$ cat config.mk
export PLATFORM = asap7
export DESIGN_NAME = lsu_bus_bridge_flat
export DESIGN_NICKNAME = d
export VERILOG_FILES = /design/src/rtl/lsu_bus_bridge_pkg.sv /design/src/rtl/lsu_bus_bridge_if.sv /design/src/rtl/lsu_bus_bridge_lane.sv /design/src/rtl/lsu_bus_bridge.sv /design/src/flat_wrapper.sv
export SDC_FILE = /design/constraint.sdc
export NUM_CORES = 1
export LEC_CHECK = 0
export CAP_MARGIN = 10
export CORE_UTILIZATION = 33
export CORNER = BC
export DETAILED_ROUTE_END_ITERATION = 10
export DONT_BUFFER_PORTS = 1
export PLACE_DENSITY = 0.53
export SLEW_MARGIN = 20
export SYNTH_ARGS = -nofsm -noshare
export SYNTH_HDL_FRONTEND = slang
export SYNTH_SLANG_ARGS = --single-unit
$ cat constraint.sdc
# times in ps, capacitances in fF
create_clock -name clk -period 689 [get_ports clk]
set_clock_uncertainty 10 [all_clocks]
set_input_delay 103.35 -clock clk [delete_from_list [all_inputs] [get_ports clk]]
set_output_delay 103.35 -clock clk [all_outputs]
set_load 5 [all_outputs]
$ cat src/rtl/lsu_bus_bridge_pkg.sv
// ---------------------------------------------------------------------------
// lsu_pkg
// Shared definitions for the load/store bus bridge: the FSM state type,
// funct3 encodings for loads and stores, the default response timeout, and a
// helper that flags funct3 codes that have no load/store meaning.
// ---------------------------------------------------------------------------
package lsu_pkg;

    typedef enum logic [1:0] {
        ST_IDLE,
        ST_REQ,
        ST_WAIT,
        ST_DONE
    } lsu_state_e;

    // Load encodings (inst[14:12])
    localparam logic [2:0] F3_LB  = 3'b000;
    localparam logic [2:0] F3_LH  = 3'b001;
    localparam logic [2:0] F3_LW  = 3'b010;
    localparam logic [2:0] F3_LBU = 3'b100;
    localparam logic [2:0] F3_LHU = 3'b101;

    // Store encodings share the size field with the loads
    localparam logic [2:0] F3_SB  = 3'b000;
    localparam logic [2:0] F3_SH  = 3'b001;
    localparam logic [2:0] F3_SW  = 3'b010;

    localparam int LSU_TIMEOUT_DEFAULT = 16;

    // Codes 011, 110 and 111 never issue a bus access
    function automatic logic f3_illegal(input logic [2:0] f3);
        return (f3 == 3'b011) || (f3 == 3'b110) || (f3 == 3'b111);
    endfunction

endpackage

$ cat src/rtl/lsu_bus_bridge_if.sv
// ---------------------------------------------------------------------------
// lsu_bus_bridge_if
// Handshaked memory bus between the bridge (master) and memory (slave).
//   bus_req/bus_gnt       : request and its acceptance
//   bus_addr/bus_we       : word-aligned address, write flag
//   bus_be/bus_wdata      : byte enables and lane-aligned store data
//   bus_rvalid            : response strobe (read data or write ack)
//   bus_rdata/bus_err     : read word and error, qualified by bus_rvalid
// ---------------------------------------------------------------------------
interface lsu_bus_bridge_if #(
    parameter int ADDR_W = 32
);
    logic              bus_req;
    logic              bus_gnt;
    logic [ADDR_W-1:0] bus_addr;
    logic              bus_we;
    logic [3:0]        bus_be;
    logic [31:0]       bus_wdata;
    logic              bus_rvalid;
    logic [31:0]       bus_rdata;
    logic              bus_err;

    modport master (
        output bus_req, bus_addr, bus_we, bus_be, bus_wdata,
        input  bus_gnt, bus_rvalid, bus_rdata, bus_err
    );

    modport slave (
        input  bus_req, bus_addr, bus_we, bus_be, bus_wdata,
        output bus_gnt, bus_rvalid, bus_rdata, bus_err
    );
endinterface

$ cat src/rtl/lsu_bus_bridge_lane.sv
// ---------------------------------------------------------------------------
// lsu_lane
// Combinational byte-lane logic for the bridge.
//   f3         in  : funct3 of the access (size in [1:0], unsigned in [2])
//   addr_lo    in  : byte offset within the word
//   wdata      in  : store data from rs2
//   rdata_word in  : word returned by the bus
//   be         out : byte enables for the access size/offset
//   wdata_lane out : store data replicated onto every candidate lane
//   load_data  out : selected lane, sign- or zero-extended
// ---------------------------------------------------------------------------
module lsu_lane
    import lsu_pkg::*;
(
    input  logic [2:0]  f3,
    input  logic [1:0]  addr_lo,
    input  logic [31:0] wdata,
    input  logic [31:0] rdata_word,
    output logic [3:0]  be,
    output logic [31:0] wdata_lane,
    output logic [31:0] load_data
);

    logic [31:0] byte_shifted;
    logic [7:0]  byte_val;
    logic [15:0] half_val;

    // Replicating the store data means the memory picks the right copy from
    // the enables alone, so no shifter is needed on the write path.
    always_comb begin
        be         = 4'b0000;
        wdata_lane = 32'h0;
        case (f3[1:0])
            2'b00: begin
                be         = 4'b0001 << addr_lo;
                wdata_lane = {4{wdata[7:0]}};
            end
            2'b01: begin
                be         = addr_lo[1] ? 4'b1100 : 4'b0011;
                wdata_lane = {2{wdata[15:0]}};
            end
            default: begin
                be         = 4'b1111;
                wdata_lane = wdata;
            end
        endcase
    end

    // Halfwords only look at addr_lo[1], so a stray a[0] is ignored here.
    always_comb begin
        byte_shifted = rdata_word >> {addr_lo, 3'b000};
        byte_val     = byte_shifted[7:0];
        half_val     = addr_lo[1] ? rdata_word[31:16] : rdata_word[15:0];
        case (f3)
            F3_LB:   load_data = {{24{byte_val[7]}}, byte_val};
            F3_LBU:  load_data = {24'h0, byte_val};
            F3_LH:   load_data = {{16{half_val[15]}}, half_val};
            F3_LHU:  load_data = {16'h0, half_val};
            F3_LW:   load_data = rdata_word;
            default: load_data = 32'h0;
        endcase
    end

endmodule

$ cat src/rtl/lsu_bus_bridge.sv
// ---------------------------------------------------------------------------
// lsu_bus_bridge
// Bridges the single-cycle datapath's data-memory port to a handshaked bus.
// Each load/store is latched, issued on the bus, and the datapath is stalled
// until the response (or a timeout) completes it with a one-cycle done pulse.
//   clk, rst            : clock, asynchronous active-low reset
//   req_valid/req_we    : load/store request, store flag
//   req_f3/req_addr     : funct3 and byte address
//   req_wdata           : store data
//   stall               : hold PC and register write
//   done/err/rdata      : completion pulse, error flag, extended load data
//   bus                 : master side of lsu_bus_bridge_if
// Build option: define LSU_MISALIGN_TRAP_EN to complete misaligned halfword
// and word accesses with an error instead of performing them aligned.
// ---------------------------------------------------------------------------
module lsu_bus_bridge
    import lsu_pkg::*;
#(
    parameter int ADDR_W  = 32,
    parameter int TIMEOUT = LSU_TIMEOUT_DEFAULT
) (
    input  logic              clk,
    input  logic              rst,
    input  logic              req_valid,
    input  logic              req_we,
    input  logic [2:0]        req_f3,
    input  logic [ADDR_W-1:0] req_addr,
    input  logic [31:0]       req_wdata,
    output logic              stall,
    output logic              done,
    output logic              err,
    output logic [31:0]       rdata,
    lsu_bus_bridge_if.master  bus
);

    localparam int CNT_W = $clog2(TIMEOUT + 1);

    lsu_state_e       state;
    logic             lat_we;
    logic [2:0]       lat_f3;
    logic [1:0]       lat_lo;
    logic [CNT_W-1:0] tmo_cnt;
    logic             timeout_hit;
    logic             req_bad;

    logic [2:0]       lane_f3;
    logic [1:0]       lane_lo;
    logic [3:0]       lane_be;
    logic [31:0]      lane_wdata;
    logic [31:0]      lane_load;

    // In IDLE the lane logic formats the incoming request for the bus; once
    // the access is underway it extracts load data using the latched f3/offset.
    assign lane_f3 = (state == ST_IDLE) ? req_f3 : lat_f3;
    assign lane_lo = (state == ST_IDLE) ? req_addr[1:0] : lat_lo;

    lsu_lane u_lane (
        .f3         (lane_f3),
        .addr_lo    (lane_lo),
        .wdata      (req_wdata),
        .rdata_word (bus.bus_rdata),
        .be         (lane_be),
        .wdata_lane (lane_wdata),
        .load_data  (lane_load)
    );

    // A request that must complete with an error without touching the bus.
    always_comb begin
        req_bad = f3_illegal(req_f3);
`ifdef LSU_MISALIGN_TRAP_EN
        if ((req_f3[1:0] == 2'b01) && req_addr[0]) begin
            req_bad = 1'b1;
        end
        if ((req_f3[1:0] == 2'b10) && (req_addr[1:0] != 2'b00)) begin
            req_bad = 1'b1;
        end
`endif
    end

    // The counter runs across REQ and WAIT, so this fires on the TIMEOUT-th
    // cycle spent waiting on the bus.
    assign timeout_hit = (tmo_cnt == CNT_W'(TIMEOUT - 1));

    // Combinational in IDLE so the datapath freezes in the request cycle.
    assign stall = ((state == ST_IDLE) && req_valid) ||
                   (state == ST_REQ) || (state == ST_WAIT);

    // Main FSM with registered completion and bus outputs. Bus fields are
    // loaded on entry to REQ and cleared on leaving it.
    always_ff @(posedge clk or negedge rst) begin
        if (!rst) begin
            state         <= ST_IDLE;
            lat_we        <= 1'b0;
            lat_f3        <= 3'b000;
            lat_lo        <= 2'b00;
            tmo_cnt       <= '0;
            done          <= 1'b0;
            err           <= 1'b0;
            rdata         <= 32'h0;
            bus.bus_req   <= 1'b0;
            bus.bus_addr  <= '0;
            bus.bus_we    <= 1'b0;
            bus.bus_be    <= 4'b0000;
            bus.bus_wdata <= 32'h0;
        end else begin
            done <= 1'b0;
            case (state)
                ST_IDLE: begin
                    err   <= 1'b0;
                    rdata <= 32'h0;
                    if (req_valid) begin
                        lat_we  <= req_we;
                        lat_f3  <= req_f3;
                        lat_lo  <= req_addr[1:0];
                        tmo_cnt <= '0;
                        if (req_bad) begin
                            state <= ST_DONE;
                            done  <= 1'b1;
                            err   <= 1'b1;
                        end else begin
                            state         <= ST_REQ;
                            bus.bus_req   <= 1'b1;
                            bus.bus_addr  <= {req_addr[ADDR_W-1:2], 2'b00};
                            bus.bus_we    <= req_we;
                            bus.bus_be    <= lane_be;
                            bus.bus_wdata <= req_we ? lane_wdata : 32'h0;
                        end
                    end
                end
                ST_REQ: begin
                    if (timeout_hit || bus.bus_gnt) begin
                        bus.bus_req   <= 1'b0;
                        bus.bus_addr  <= '0;
                        bus.bus_we    <= 1'b0;
                        bus.bus_be    <= 4'b0000;
                        bus.bus_wdata <= 32'h0;
                    end
                    if (timeout_hit) begin
                        state <= ST_DONE;
                        done  <= 1'b1;
                        err   <= 1'b1;
                        rdata <= 32'h0;
                    end else begin
                        tmo_cnt <= tmo_cnt + 1'b1;
                        if (bus.bus_gnt) begin
                            state <= ST_WAIT;
                        end
                    end
                end
                ST_WAIT: begin
                    // A response arriving on the expiry cycle still counts.
                    if (bus.bus_rvalid) begin
                        state <= ST_DONE;
                        done  <= 1'b1;
                        err   <= bus.bus_err;
                        rdata <= (bus.bus_err || lat_we) ? 32'h0 : lane_load;
                    end else if (timeout_hit) begin
                        state <= ST_DONE;
                        done  <= 1'b1;
                        err   <= 1'b1;
                        rdata <= 32'h0;
                    end else begin
                        tmo_cnt <= tmo_cnt + 1'b1;
                    end
                end
                ST_DONE: begin
                    state <= ST_IDLE;
                    err   <= 1'b0;
                    rdata <= 32'h0;
                end
                default: begin
                    state <= ST_IDLE;
                end
            endcase
        end
    end

endmodule

$ cat src/flat_wrapper.sv
// flat-port wrapper written by rule: the top's interface ports become plain ports
module lsu_bus_bridge_flat import lsu_pkg::*;
#(
    parameter int ADDR_W  = 32,
    parameter int TIMEOUT = LSU_TIMEOUT_DEFAULT
)
  (clk, rst, req_valid, req_we, req_f3, req_addr, req_wdata, stall, done, err, rdata, bus_bus_req, bus_bus_addr, bus_bus_we, bus_bus_be, bus_bus_wdata, bus_bus_gnt, bus_bus_rvalid, bus_bus_rdata, bus_bus_err);
  lsu_bus_bridge_if #(.ADDR_W(ADDR_W)) bus_i ();
  input  logic clk;
  input  logic rst;
  input  logic req_valid;
  input  logic req_we;
  input  logic [2:0] req_f3;
  input  logic [ADDR_W-1:0] req_addr;
  input  logic [31:0] req_wdata;
  output logic stall;
  output logic done;
  output logic err;
  output logic [31:0] rdata;
  output wire logic [$bits(bus_i.bus_req)-1:0] bus_bus_req;
  output wire logic [$bits(bus_i.bus_addr)-1:0] bus_bus_addr;
  output wire logic [$bits(bus_i.bus_we)-1:0] bus_bus_we;
  output wire logic [$bits(bus_i.bus_be)-1:0] bus_bus_be;
  output wire logic [$bits(bus_i.bus_wdata)-1:0] bus_bus_wdata;
  input wire logic [$bits(bus_i.bus_gnt)-1:0] bus_bus_gnt;
  input wire logic [$bits(bus_i.bus_rvalid)-1:0] bus_bus_rvalid;
  input wire logic [$bits(bus_i.bus_rdata)-1:0] bus_bus_rdata;
  input wire logic [$bits(bus_i.bus_err)-1:0] bus_bus_err;
  assign bus_bus_req = bus_i.bus_req;
  assign bus_bus_addr = bus_i.bus_addr;
  assign bus_bus_we = bus_i.bus_we;
  assign bus_bus_be = bus_i.bus_be;
  assign bus_bus_wdata = bus_i.bus_wdata;
  assign bus_i.bus_gnt = bus_bus_gnt;
  assign bus_i.bus_rvalid = bus_bus_rvalid;
  assign bus_i.bus_rdata = bus_bus_rdata;
  assign bus_i.bus_err = bus_bus_err;
  lsu_bus_bridge #(.ADDR_W(ADDR_W), .TIMEOUT(TIMEOUT)) u_core (.clk(clk), .rst(rst), .req_valid(req_valid), .req_we(req_we), .req_f3(req_f3), .req_addr(req_addr), .req_wdata(req_wdata), .stall(stall), .done(done), .err(err), .rdata(rdata), .bus(bus_i));
endmodule
==> flow_summary_export.csv, run 1 <==
group,metric,value,unit
timing,min_period_over_period,60.86,%
global_route,grt_use_m4,4.546,%
critical_path,worstSetupStartpoint,"u_core.state[0]",
power,vdd_ir_drop_max,4.282,mV
clock_network,clock_sinks,115,
global_route,first_global_vias,6155,
timing,max_slew.worst_pin.slew,239.9,ps
global_route,grt_pass1_wl,3485,um
critical_path,r2r_setup_slack,270,ps
placement,portBuffers,0,
yosys,synth_seq_cells,115,
floorplanning,io_pins,211,
floorplanning,rows,60,
critical_path,arrival,465,ps
timing,max_freq,2385,MHz
floorplanning,die_area,343.3,um2
drt,wl_per_cell,2.645,um
floorplanning,dieWidth,18.53,um
critical_path,rr_startpoint,"u_core.state[0]",
yosys,synth_compound_area_share,24.48,%
drt,detail_route.first_pass.iterations,4,
yosys,synth-adder-area-share,0,%
critical_path,required,735,ps
final_layout,most-common-layout-cells,"AO21x1 (118), INVx1 (117), DFFASRHQNx1 (115), TIEHIx1 (115), AND3x1 (57)",
clock_network,cts_tree,"done",
yosys,synthCells,659,
critical_path,cp_slowest_stage_delay,123,ps
critical_path,critPathCaptureType,"flip-flop",
global_route,grt_max_degree,116,
clock_network,clockBufferDepth,2,
power,totalPowerFinal,0.001370,W
final_layout,multi_input_area,37.70,um2
timing,drv_slew,0,
clock_network,cts_buffers,17,
yosys,syn_area,90.16,um2
critical_path,path_buf_inv,0,
timing,min_period,419.4,ps
yosys,synth_comb_area_leader,"compound AO/OA/AOI/OAI gates",
timing,rsz0062_at_grt,"no",
final_layout,fillers,1338,
drt,drt_iter0_drc,240,
timing,setup_violations,0,
critical_path,r2r-end,"u_core.rdata[30]",
clock_network,cts_hold_buf,0,
global_route,grt_util_m2,16.47,%
yosys,ys_types,36,
clock_network,insertion_delay,61,ps
yosys,synth-seq-area-share,48.35,%
floorplanning,coreArea,266.8,um2
final_layout,ff_latch_area,43.59,um2
placement,gp_congestion,0.5545,
global_route,grt-busiest-layer,"M2",
global_route,grtUsageTotal,8.153,%
critical_path,critPathKind,"reg2reg",
timing,fin_tns_setup,0,ps
floorplanning,die_y,18.53,um
clock_network,cts.htree.levels,4,
clock_network,cts_setup_buffers,0,
power,power_density,13620,nW/um2
final_layout,area_delta_synth_final,11.53,%
clock_network,path_clk_slew,13,ps
critical_path,worst_path_max_delay_cell,"DFFASRHQNx1",
final_layout,layout_commonest_cell,"AO21x1",
drt,drc,0,
clock_network,cts_resized,0,
critical_path,critPathLaunchType,"flip-flop",
final_layout,diodes,0,
final_layout,nets,860,
timing,slew_headroom,25.02,%
yosys,yosysWarnings,1,
drt,antenna_left,0,
critical_path,crit_chain,"NAND3x1 -> NAND2x1 -> AO221x1 -> AO32x1 -> AO21x1 -> AO21x2",
drt,routed_wl,2346,um
global_route,grt.overflow.total,0,
min_path,hold_path_class,"in2async",
drt,viasPerCell,7.254,
critical_path,path_delay_family,"simple AND/OR/NAND/NOR gates",
placement,place_hpwl,1724,um
status,outcome,"finished, final reports clean",
yosys,synth_xor_xnor_area_share,0.3558,%
job,drv_cap,0,
power,leakage,45.54,nW
yosys,yosys.area_share.simple,16.98,%
drt,vias,6434,
clock_network,clockRootBuffer,"BUFx4",
floorplanning,initial_core_util,33.79,%
timing,hold_viol_final,0,
final_layout,drive_gt1_share,16.82,%
global_route,m3_usage,15.07,%
yosys,avgSynthCellArea,0.1368,um2
critical_path,crit_fanout,45,
critical_path,rr_worst_depth,6,
-- cells in the mapped netlist --
cell type    instances  area, um2
BUFx4f               1     0.1166
XOR2x2               1     0.1604
AND2x4               1     0.1458
OR4x1                1     0.1021
AND2x2              27      2.362
OA211x2              1     0.1166
OR3x2                1     0.1021
AO21x2              11      1.123
INVx1              117      5.118
NAND2x1             16      1.400
AOI22x1              1     0.1458
OR3x1                7     0.6124
NAND3x1              1     0.1604
OA21x2              23      2.347
NOR2x1              34      2.974
XNOR2x2              1     0.1604
AO222x2              8      1.400
TIELOx1              1    0.04374
OAI21x1              4     0.4666
AOI21x1              3     0.3499
BUFx6f               5     0.7290
DFFASRHQNx1        115      43.59
BUFx3                5     0.4374
BUFx12f              1     0.2624
AND3x1              57      4.986
AO32x1               9      1.050
OAI22x1              1     0.1458
OR2x2               19      1.662
AND3x4               1     0.2041
NOR3x2               1     0.2916
AO22x1              24      3.149
AND4x1               3     0.3062
AO221x1             10      1.458
AO21x1             118      10.32
BUFx2               29      2.114
TIEHIx1              1    0.04374
-- cell families after synthesis --
group | count (synthesis)
AOI/OAI and AO/OA | 213
and+or+nand+nor | 169
buffers and inverters | 158
DFF | 115
xor gates and xnor gates | 2
other | 2
-- power by group --
group | total, W | switching (W) | leakage (nW) | internal [W]
Sequential | 0.000358 | 0.0000525 | 12.3 | 0.000306
Clock | 0.000310 | 0.000118 | 4.92 | 0.000192
Combinational | 0.000701 | 0.000418 | 28.3 | 0.000282
Total | 0.00137 | 0.000589 | 45.5 | 0.000780
-- worst max path at each step --
stage          depth (start not counted)  slack [ps]          endpoint
2_1_floorplan                          9         415  u_core.rdata[30]
3_3_place_gp                           6         286  u_core.rdata[30]
3_5_place_dp                           6         275  u_core.rdata[30]
4_1_cts                                6         272  u_core.rdata[30]
5_1_grt                                6         255  u_core.rdata[30]
6_report                               6         270  u_core.rdata[30]
-- worst reg2reg max path, stage delays in order, from the launching register on --
cell and delay [ps]:
DFFASRHQNx1 123, NAND3x1 97, NAND2x1 48, AO221x1 35, AO32x1 53, AO21x1 30, AO21x2 18
-- area by class of cell --
type,count,share of cell area [%]
clock buffers,23,4.524
clock inverters,9,0.7975
inverters,117,5.089
multi-input cells,384,37.49
flip-flops and latches,115,43.35
well taps,120,3.480
tie cells,117,5.089
repair buffers,2,0.1740
-- state kept, by name, summed over array words and instances (netlist names), 2 cells and up --
signal,flops
u_core.bus.bus_wdata,32
u_core.lat_lo,2
u_core.lat_f3,3
u_core.state,2
u_core.tmo_cnt,5
u_core.bus.bus_addr,30
u_core.rdata,32
u_core.bus.bus_be,4
-- layer usage --
metal  vias to the layer above  wire, um
M7                           -         0
M6                           0         0
M5                           2       214
M4                         182       287
M3                         471      1044
M2                        3501       800
M1                        2278         -
-- through the flow --
stage	util (%)	hold WS, ps	setup slack [ps]	cell area, um2	cells
floorplan	-	27.39	414.5	95.19	774
CTS	37.69	14.62	271.9	100.6	887
detailed placement	35.68	29.52	275.0	95.21	855
finish	37.69	18.21	269.6	100.6	887
global route	37.69	14.49	254.5	100.6	887
global placement	35.68	28.87	285.6	95.21	855
Power figures use the tool's default switching activity.
==> run 2: changes to the inputs <==
ABC_AREA = 1   (was unset)
PLACE_DENSITY = 0.55   (was 0.53)
clock period = 360 ps   (was 689 ps; I/O delays follow)
==> run 2 against run 1 <==
Effect of this change:
- clock-buffer cell count fell by 3
- sequential share of layout area is 11 points lower
- cell area grew 36%
- setup slack got worse by 230 ps
- sequential power is 99% higher
- first-iteration DRC count is 33% lower
- flip-flop and latch count unchanged
- power increased to 2.6 times the previous value
- worst hold slack worse by 15 ps
- critical endpoint is now stall
==> flow_summary_export.csv, run 2 <==
group,metric,value,unit
critical_path,arrival,258,ps
floorplanning,die_y,20.51,um
timing,max_freq,3105,MHz
critical_path,critPathKind,"reg2out",
final_layout,nets,1238,
floorplanning,die_area,420.5,um2
final_layout,most-common-layout-cells,"OAI21x1 (182), NAND2x1 (174), INVx1 (149), BUFx2 (149)",
drt,wl_m4,325,um
critical_path,crit_top_cell,"INVx1",
yosys,synth_async_sr_flop_share,100.0,%
floorplanning,dieWidth,20.51,um
min_path,holdPathStages,4,
yosys,synthCells,877,
status,outcome,"finished, final reports clean",
drt,routed_wl,2823,um
yosys,netlist_top_cells_area,"DFFASRHQNx1 (39%), OAI21x1 (19%), NAND2x1 (13%)",
drt,drt_iter0_drc,160,
timing,max_slew.worst_pin.slew,187.8,ps
critical_path,required,296,ps
critical_path,rr_startpoint,"u_core.tmo_cnt[2]",
yosys,ys_top_cells_by_count,"OAI21x1 (182), NAND2x1 (174), INVx1 (149)",
drt,detail_route.first_pass.iterations,4,
floorplanning,initial_core_util,33.33,%
drt,antenna_left,0,
floorplanning,io_pins,211,
critical_path,rr_worst_depth,8,
critical_path,cp_slowest_stage_delay,61,ps
min_path,hold_start,"bus_bus_rdata[6]",
placement,gp_congestion,0.5418,
placement,dpl.cell_count,1098,
yosys,synth_seq_cells,115,
critical_path,crit_chain,"NAND2x1 -> NOR2x1 -> INVx1 -> AND2x2 -> INVx1",
yosys,ys_types,32,
min_path,hold_path_class,"in2reg",
drt,wl_m2,1039,um
floorplanning,rows,68,
placement,portBuffers,0,
final_layout,largest_registers,"u_core.bus.bus_wdata (32), u_core.rdata (32), u_core.bus.bus_addr (30)",
clock_network,cts_buffers,17,
global_route,grt_pass1_wl,4271,um
timing,fin_tns_setup,0,ps
clock_network,insertion_delay,63,ps
clock_network,clockBufferDepth,2,
critical_path,critPathCaptureType,"output pin",
clock_network,cts_tree,"done",
timing,drv_slew,0,
global_route,grtUsageTotal,8.255,%
min_path,hold_end,"u_core.rdata[6]",
timing,hold_viol_final,0,
timing,setup_violations,0,
drt,viasPerCell,6.443,
yosys,syn_area,113.0,um2
global_route,grt.overflow.total,0,
critical_path,r2r-end,"u_core.bus.bus_wdata[12]",
global_route,first_global_vias,7767,
final_layout,area_delta_synth_final,20.58,%
drt,drc,0,
timing,rsz0062_at_grt,"no",
yosys,avgSynthCellArea,0.1289,um2
placement,place_hpwl,2041,um
global_route,grt_max_degree,116,
power,leakage,65.81,nW
final_layout,diodes,0,
clock_network,path_clk_slew,12,ps
final_layout,fin_cells,1281,
timing,min_period_over_period,89.47,%
clock_network,clockRootBuffer,"BUFx4",
drt,dr_wl_m3,1267,um
yosys,synth_ff_type,"DFFASRHQNx1",
clock_network,clock_sinks,115,
power,power_density,26040,nW/um2
final_layout,layout_commonest_cell,"OAI21x1",
yosys,yosysTopAreaCell,"DFFASRHQNx1",
yosys,synth.most_common_cell,"OAI21x1",
critical_path,crit_fanout,12,
yosys,synth-seq-area-share,38.58,%
clock_network,cts.htree.levels,4,
power,vdd_ir_drop_max,7.784,mV
critical_path,critPathLaunchType,"flip-flop",
yosys,synth.top_cell.area_share,38.58,%
critical_path,worst_path_max_delay_cell,"DFFASRHQNx1",
job,drv_cap,0,
timing,min_period,322.1,ps
drt,wl_per_cell,2.204,um
final_layout,drive_gt1_share,22.53,%
drt,vias,8253,
floorplanning,coreArea,339.1,um2
critical_path,r2r_setup_slack,60,ps
timing,slew_headroom,41.32,%
yosys,yosysWarnings,1,
## run 2: cell count changes after synthesis, moves of 10 or more
| cell | delta |
|---|---|
| AND3x1 | -53 |
| AO21x1 | -83 |
| AO21x2 | -10 |
| AO22x1 | -24 |
| AOI21x1 | +39 |
| INVx1 | +32 |
| NAND2x1 | +158 |
| NAND2x2 | +13 |
| NOR2x1 | +11 |
| NOR3x1 | +11 |
| OA21x2 | -19 |
| OAI21x1 | +178 |
| OR2x2 | -18 |
## run 2: critical path, delay by kind of cell, from the launching register on
kind / cells / cell delay (ps)
and+or+nand+nor: 3 / 96
buffers and inverters: 2 / 33
DFF: 1 / 61
## run 2: worst max-delay path by stage
stage / cells past startpoint / from / endpoint
after floorplan: 10 / u_core.state[1] / u_core.rdata[29]
after global placement: 11 / u_core.state[0] / u_core.rdata[29]
after detailed placement: 11 / u_core.state[0] / u_core.rdata[24]
after CTS: 5 / u_core.state[0] / stall
after global routing: 5 / u_core.state[0] / stall
final: 5 / u_core.state[0] / stall
## run 2: logic make-up (layout without fill, tap and decap cells)
| group | after synthesis | after routing | synth area share (%) |
|---|---|---|---|
| flip-flops | 115 | 115 | 38.58 |
| other | 2 | 117 | 0.07741 |
| XOR/XNOR | 1 | 1 | 0.1419 |
| AO/OA/AOI/OAI | 266 | 266 | 26.54 |
| buffers and inverters | 206 | 359 | 10.27 |
| AND/OR/NAND/NOR | 287 | 287 | 24.40 |
## run 2: per-layer routing
layer | GRT usage (%) | share of wire (%) | vias to the layer above
M6 | 0 | 0 | 0
M1 | - | - | 3127
M4 | 3.764 | 12 | 146
M2 | 18.24 | 37 | 4479
M5 | 3.335 | 6.7 | 2
M7 | 0 | 0 | -
M3 | 15.38 | 45 | 499
## run 2: area by class of cell
cell class,instances,area (um2)
fillers,1717,202.8
repair buffers,171,13.52
flip-flops and latches,115,43.59
clock buffers,20,4.010
inverters,156,7.013
multi-input cells,554,57.72
tie cells,117,5.118
well taps,136,3.966
clock inverters,12,1.327
## run 2: stage by stage
| stage | power [W] | util [%] | instance area, um2 | setup WS (ps) | hold WS [ps] |
|---|---|---|---|---|---|
| detailed placement | 0.002888 | 35.26 | 119.6 | 67.19 | 27.19 |
| global route | 0.003698 | 40.19 | 136.3 | 25.51 | 0.5849 |
| finish | 0.003548 | 40.19 | 136.3 | 37.90 | 3.030 |
| floorplan | 0.002705 | - | 118.0 | 106.1 | 25.71 |
| global placement | 0.002880 | 35.26 | 119.6 | 71.98 | 26.57 |
| CTS | 0.003574 | 40.05 | 135.8 | 33.30 | 0.4138 |
## run 2: power by group
part	internal, W	switching (W)	leakage (nW)
logic	0.000649	0.00161	48.8
clock network	0.000334	0.000241	4.68
registers	0.000642	0.0000698	12.3
total	0.00163	0.00192	65.8
## run 2: timing repair
item	CTS	global route
setup buffers	0	0
endpoints found under the hold margin	216	21
hold buffers	148	2
==> run 3: changes to the inputs <==
CORE_ASPECT_RATIO = 0.8   (was unset)
==> run 3 against run 2 <==
Effect of this change:
- worst hold slack worse by 0.15 ps
- critical path depth is 4 higher
- sequential share of layout area rose by 0.29 points
- fmax increased by 3.8%
- setup slack better by 12 ps
- via count is 1.1% higher
- combinational power about the same
- clock power is 5.0% higher
- critical endpoint is now u_core.rdata[22]
- largest cell class unchanged
- largest power group unchanged
==> flow_summary_export.csv, run 3 (synthesis results as in run 2) <==
group,metric,value,unit
power,leakage,65.08,nW
clock_network,clock_sinks,115,
global_route,grt_max_degree,116,
floorplanning,die_area,420.9,um2
timing,rsz0062_at_grt,"no",
global_route,grt_pass1_wl,4353,um
placement,dpl_worst_slack,54.82,ps
timing,fin_tns_setup,0,ps
final_layout,ff_latch_area,43.59,um2
final_layout,diodes,0,
power,pwr-share-seq,19.9,%
drt,routed_wl,2930,um
clock_network,path_clk_slew,11,ps
drt,wl_per_cell,2.325,um
placement,portBuffers,0,
drt,antenna_left,0,
power,totalPowerFinal,0.003592,W
timing,max_slew.worst_pin.slew,239.4,ps
power,vdd_ir_drop_max,7.565,mV
critical_path,required,406,ps
floorplanning,coreArea,339.7,um2
clock_network,cts.htree.levels,4,
final_layout,area_delta_synth_final,19.48,%
final_layout,layout_commonest_cell,"OAI21x1",
critical_path,worstSetupStartpoint,"u_core.state[0]",
drt,vias,8346,
drt,drc,0,
timing,max_freq,3223,MHz
power,clockPowerShare,16.8,%
global_route,grt.overflow.total,0,
clock_network,cts_buffers,17,
min_path,hold_start,"bus_bus_rdata[8]",
global_route,first_global_vias,7578,
final_layout,multi_input_area,57.72,um2
timing,slew_headroom,25.19,%
power,p_int,0.001676,W
placement,placed_area,119.0,um2
clock_network,cts_hold_buf,143,
final_layout,fillers,1753,
power,p_switching,0.001916,W
placement,gp_congestion,0.5605,
floorplanning,dieWidth,22.69,um
critical_path,arrival,357,ps
clock_network,cts_setup_buffers,0,
drt,drt_iter0_drc,151,
power,swShare,53.34,%
clock_network,cts_tree,"done",
final_layout,most-common-layout-cells,"OAI21x1 (182), NAND2x1 (174), INVx1 (149)",
critical_path,critPathCaptureType,"flip-flop",
timing,drv_slew,0,
status,outcome,"finished, final reports clean",
timing,hold_viol_final,0,
floorplanning,initial_core_util,33.26,%
clock_network,clockRootBuffer,"BUFx4",
final_layout,nets,1231,
timing,setup_violations,0,
critical_path,crit_fanout,16,
placement,place_hpwl,2101,um
clock_network,insertion_delay,62,ps
critical_path,critPathKind,"reg2reg",
timing,min_period_over_period,86.19,%
floorplanning,rows,61,
floorplanning,io_pins,211,
clock_network,clockBufferDepth,2,
drt,viasPerCell,6.624,
final_layout,final_util,39.74,%
job,drv_cap,0,
power,power_density,26600,nW/um2
final_layout,fin_area,135.0,um2
drt,detail_route.first_pass.iterations,4,
final_layout,drive_gt1_share,22.06,%
timing,min_period,310.3,ps
critical_path,critPathLaunchType,"flip-flop",
critical_path,rr_startpoint,"u_core.state[0]",
global_route,grtUsageTotal,8.471,%
floorplanning,die_y,18.55,um
min_path,hold_path_class,"in2reg",
power,pwr-share-comb,63.3,%
final_layout,largest_registers,"u_core.bus.bus_wdata (32), u_core.rdata (32), u_core.bus.bus_addr (30)",
timing,worst_slack,49.71,ps
## run 3: cell count changes in the layout (fill, tap and decap cells not counted), sizes merged
| cell | before | now |
|---|---|---|
| INV | 167 | 162 |
| CKINVDC | 1 | 0 |
| BUF | 191 | 190 |
## run 3: critical path, stage by stage (launching register included)
cell	delay (ps)
DFFASRHQNx1	62
BUFx3	31
NAND3x1	26
NAND2x2	20
NAND3x2	46
INVx2	47
NAND2x1	20
NAND2x1	9
OAI21x1	16
NAND2x2	7
## run 3: power by group through the flow
stage | sequential, W | clock, W | combinational [W]
after floorplan | 0.000717 | 0 | 0.00199
after global placement | 0.000722 | 0 | 0.00218
after detailed placement | 0.000723 | 0 | 0.00218
after CTS | 0.000715 | 0.000611 | 0.00229
after global routing | 0.000722 | 0.000627 | 0.00239
final | 0.000714 | 0.000604 | 0.00227
## run 3: worst paths after layout
| path | to | slack [ps] | cells past startpoint |
|---|---|---|---|
| max in group asynchronous | u_core.rdata[1] | 254 | 3 |
| hold / removal | u_core.rdata[0] | 3 | 4 |
| setup / recovery | u_core.rdata[22] | 50 | 9 |
| min in group asynchronous | u_core.bus.bus_addr[9] | 4 | 3 |
| setup reg to reg | u_core.rdata[22] | 50 | 9 |
| hold reg to reg | u_core.tmo_cnt[4] | 27 | 1 |
## run 3: per-stage QoR
| step | hold WS (ps) | cells |
|---|---|---|
| after global routing | 0.2351 | 1260 |
| after detailed placement | 27.20 | 1084 |
| after CTS | 0.5774 | 1259 |
| after floorplan | 25.71 | 992 |
| final | 2.879 | 1260 |
| after global placement | 26.50 | 1084 |
## run 3: layout make-up
| type | count | share of cell area (%) |
|---|---|---|
| Multi-Input combinational cell | 554 | 42.75 |
| Sequential cell | 115 | 32.29 |
| Timing Repair Buffer | 164 | 9.362 |
| Inverter | 156 | 5.194 |
| Tie cell | 117 | 3.790 |
| Clock buffer | 26 | 3.639 |
| Tap cell | 122 | 2.635 |
| Clock inverter | 6 | 0.3455 |
## run 3: per-layer routing
| metal | track usage (%) | up-vias | routed length, um |
|---|---|---|---|
| M7 | 0 | - | 0 |
| M6 | 0 | 0 | 0 |
| M5 | 3.671 | 2 | 223 |
| M4 | 3.684 | 184 | 282 |
| M3 | 14.94 | 474 | 1264 |
| M2 | 19.80 | 4573 | 1160 |
| M1 | - | 3113 | - |
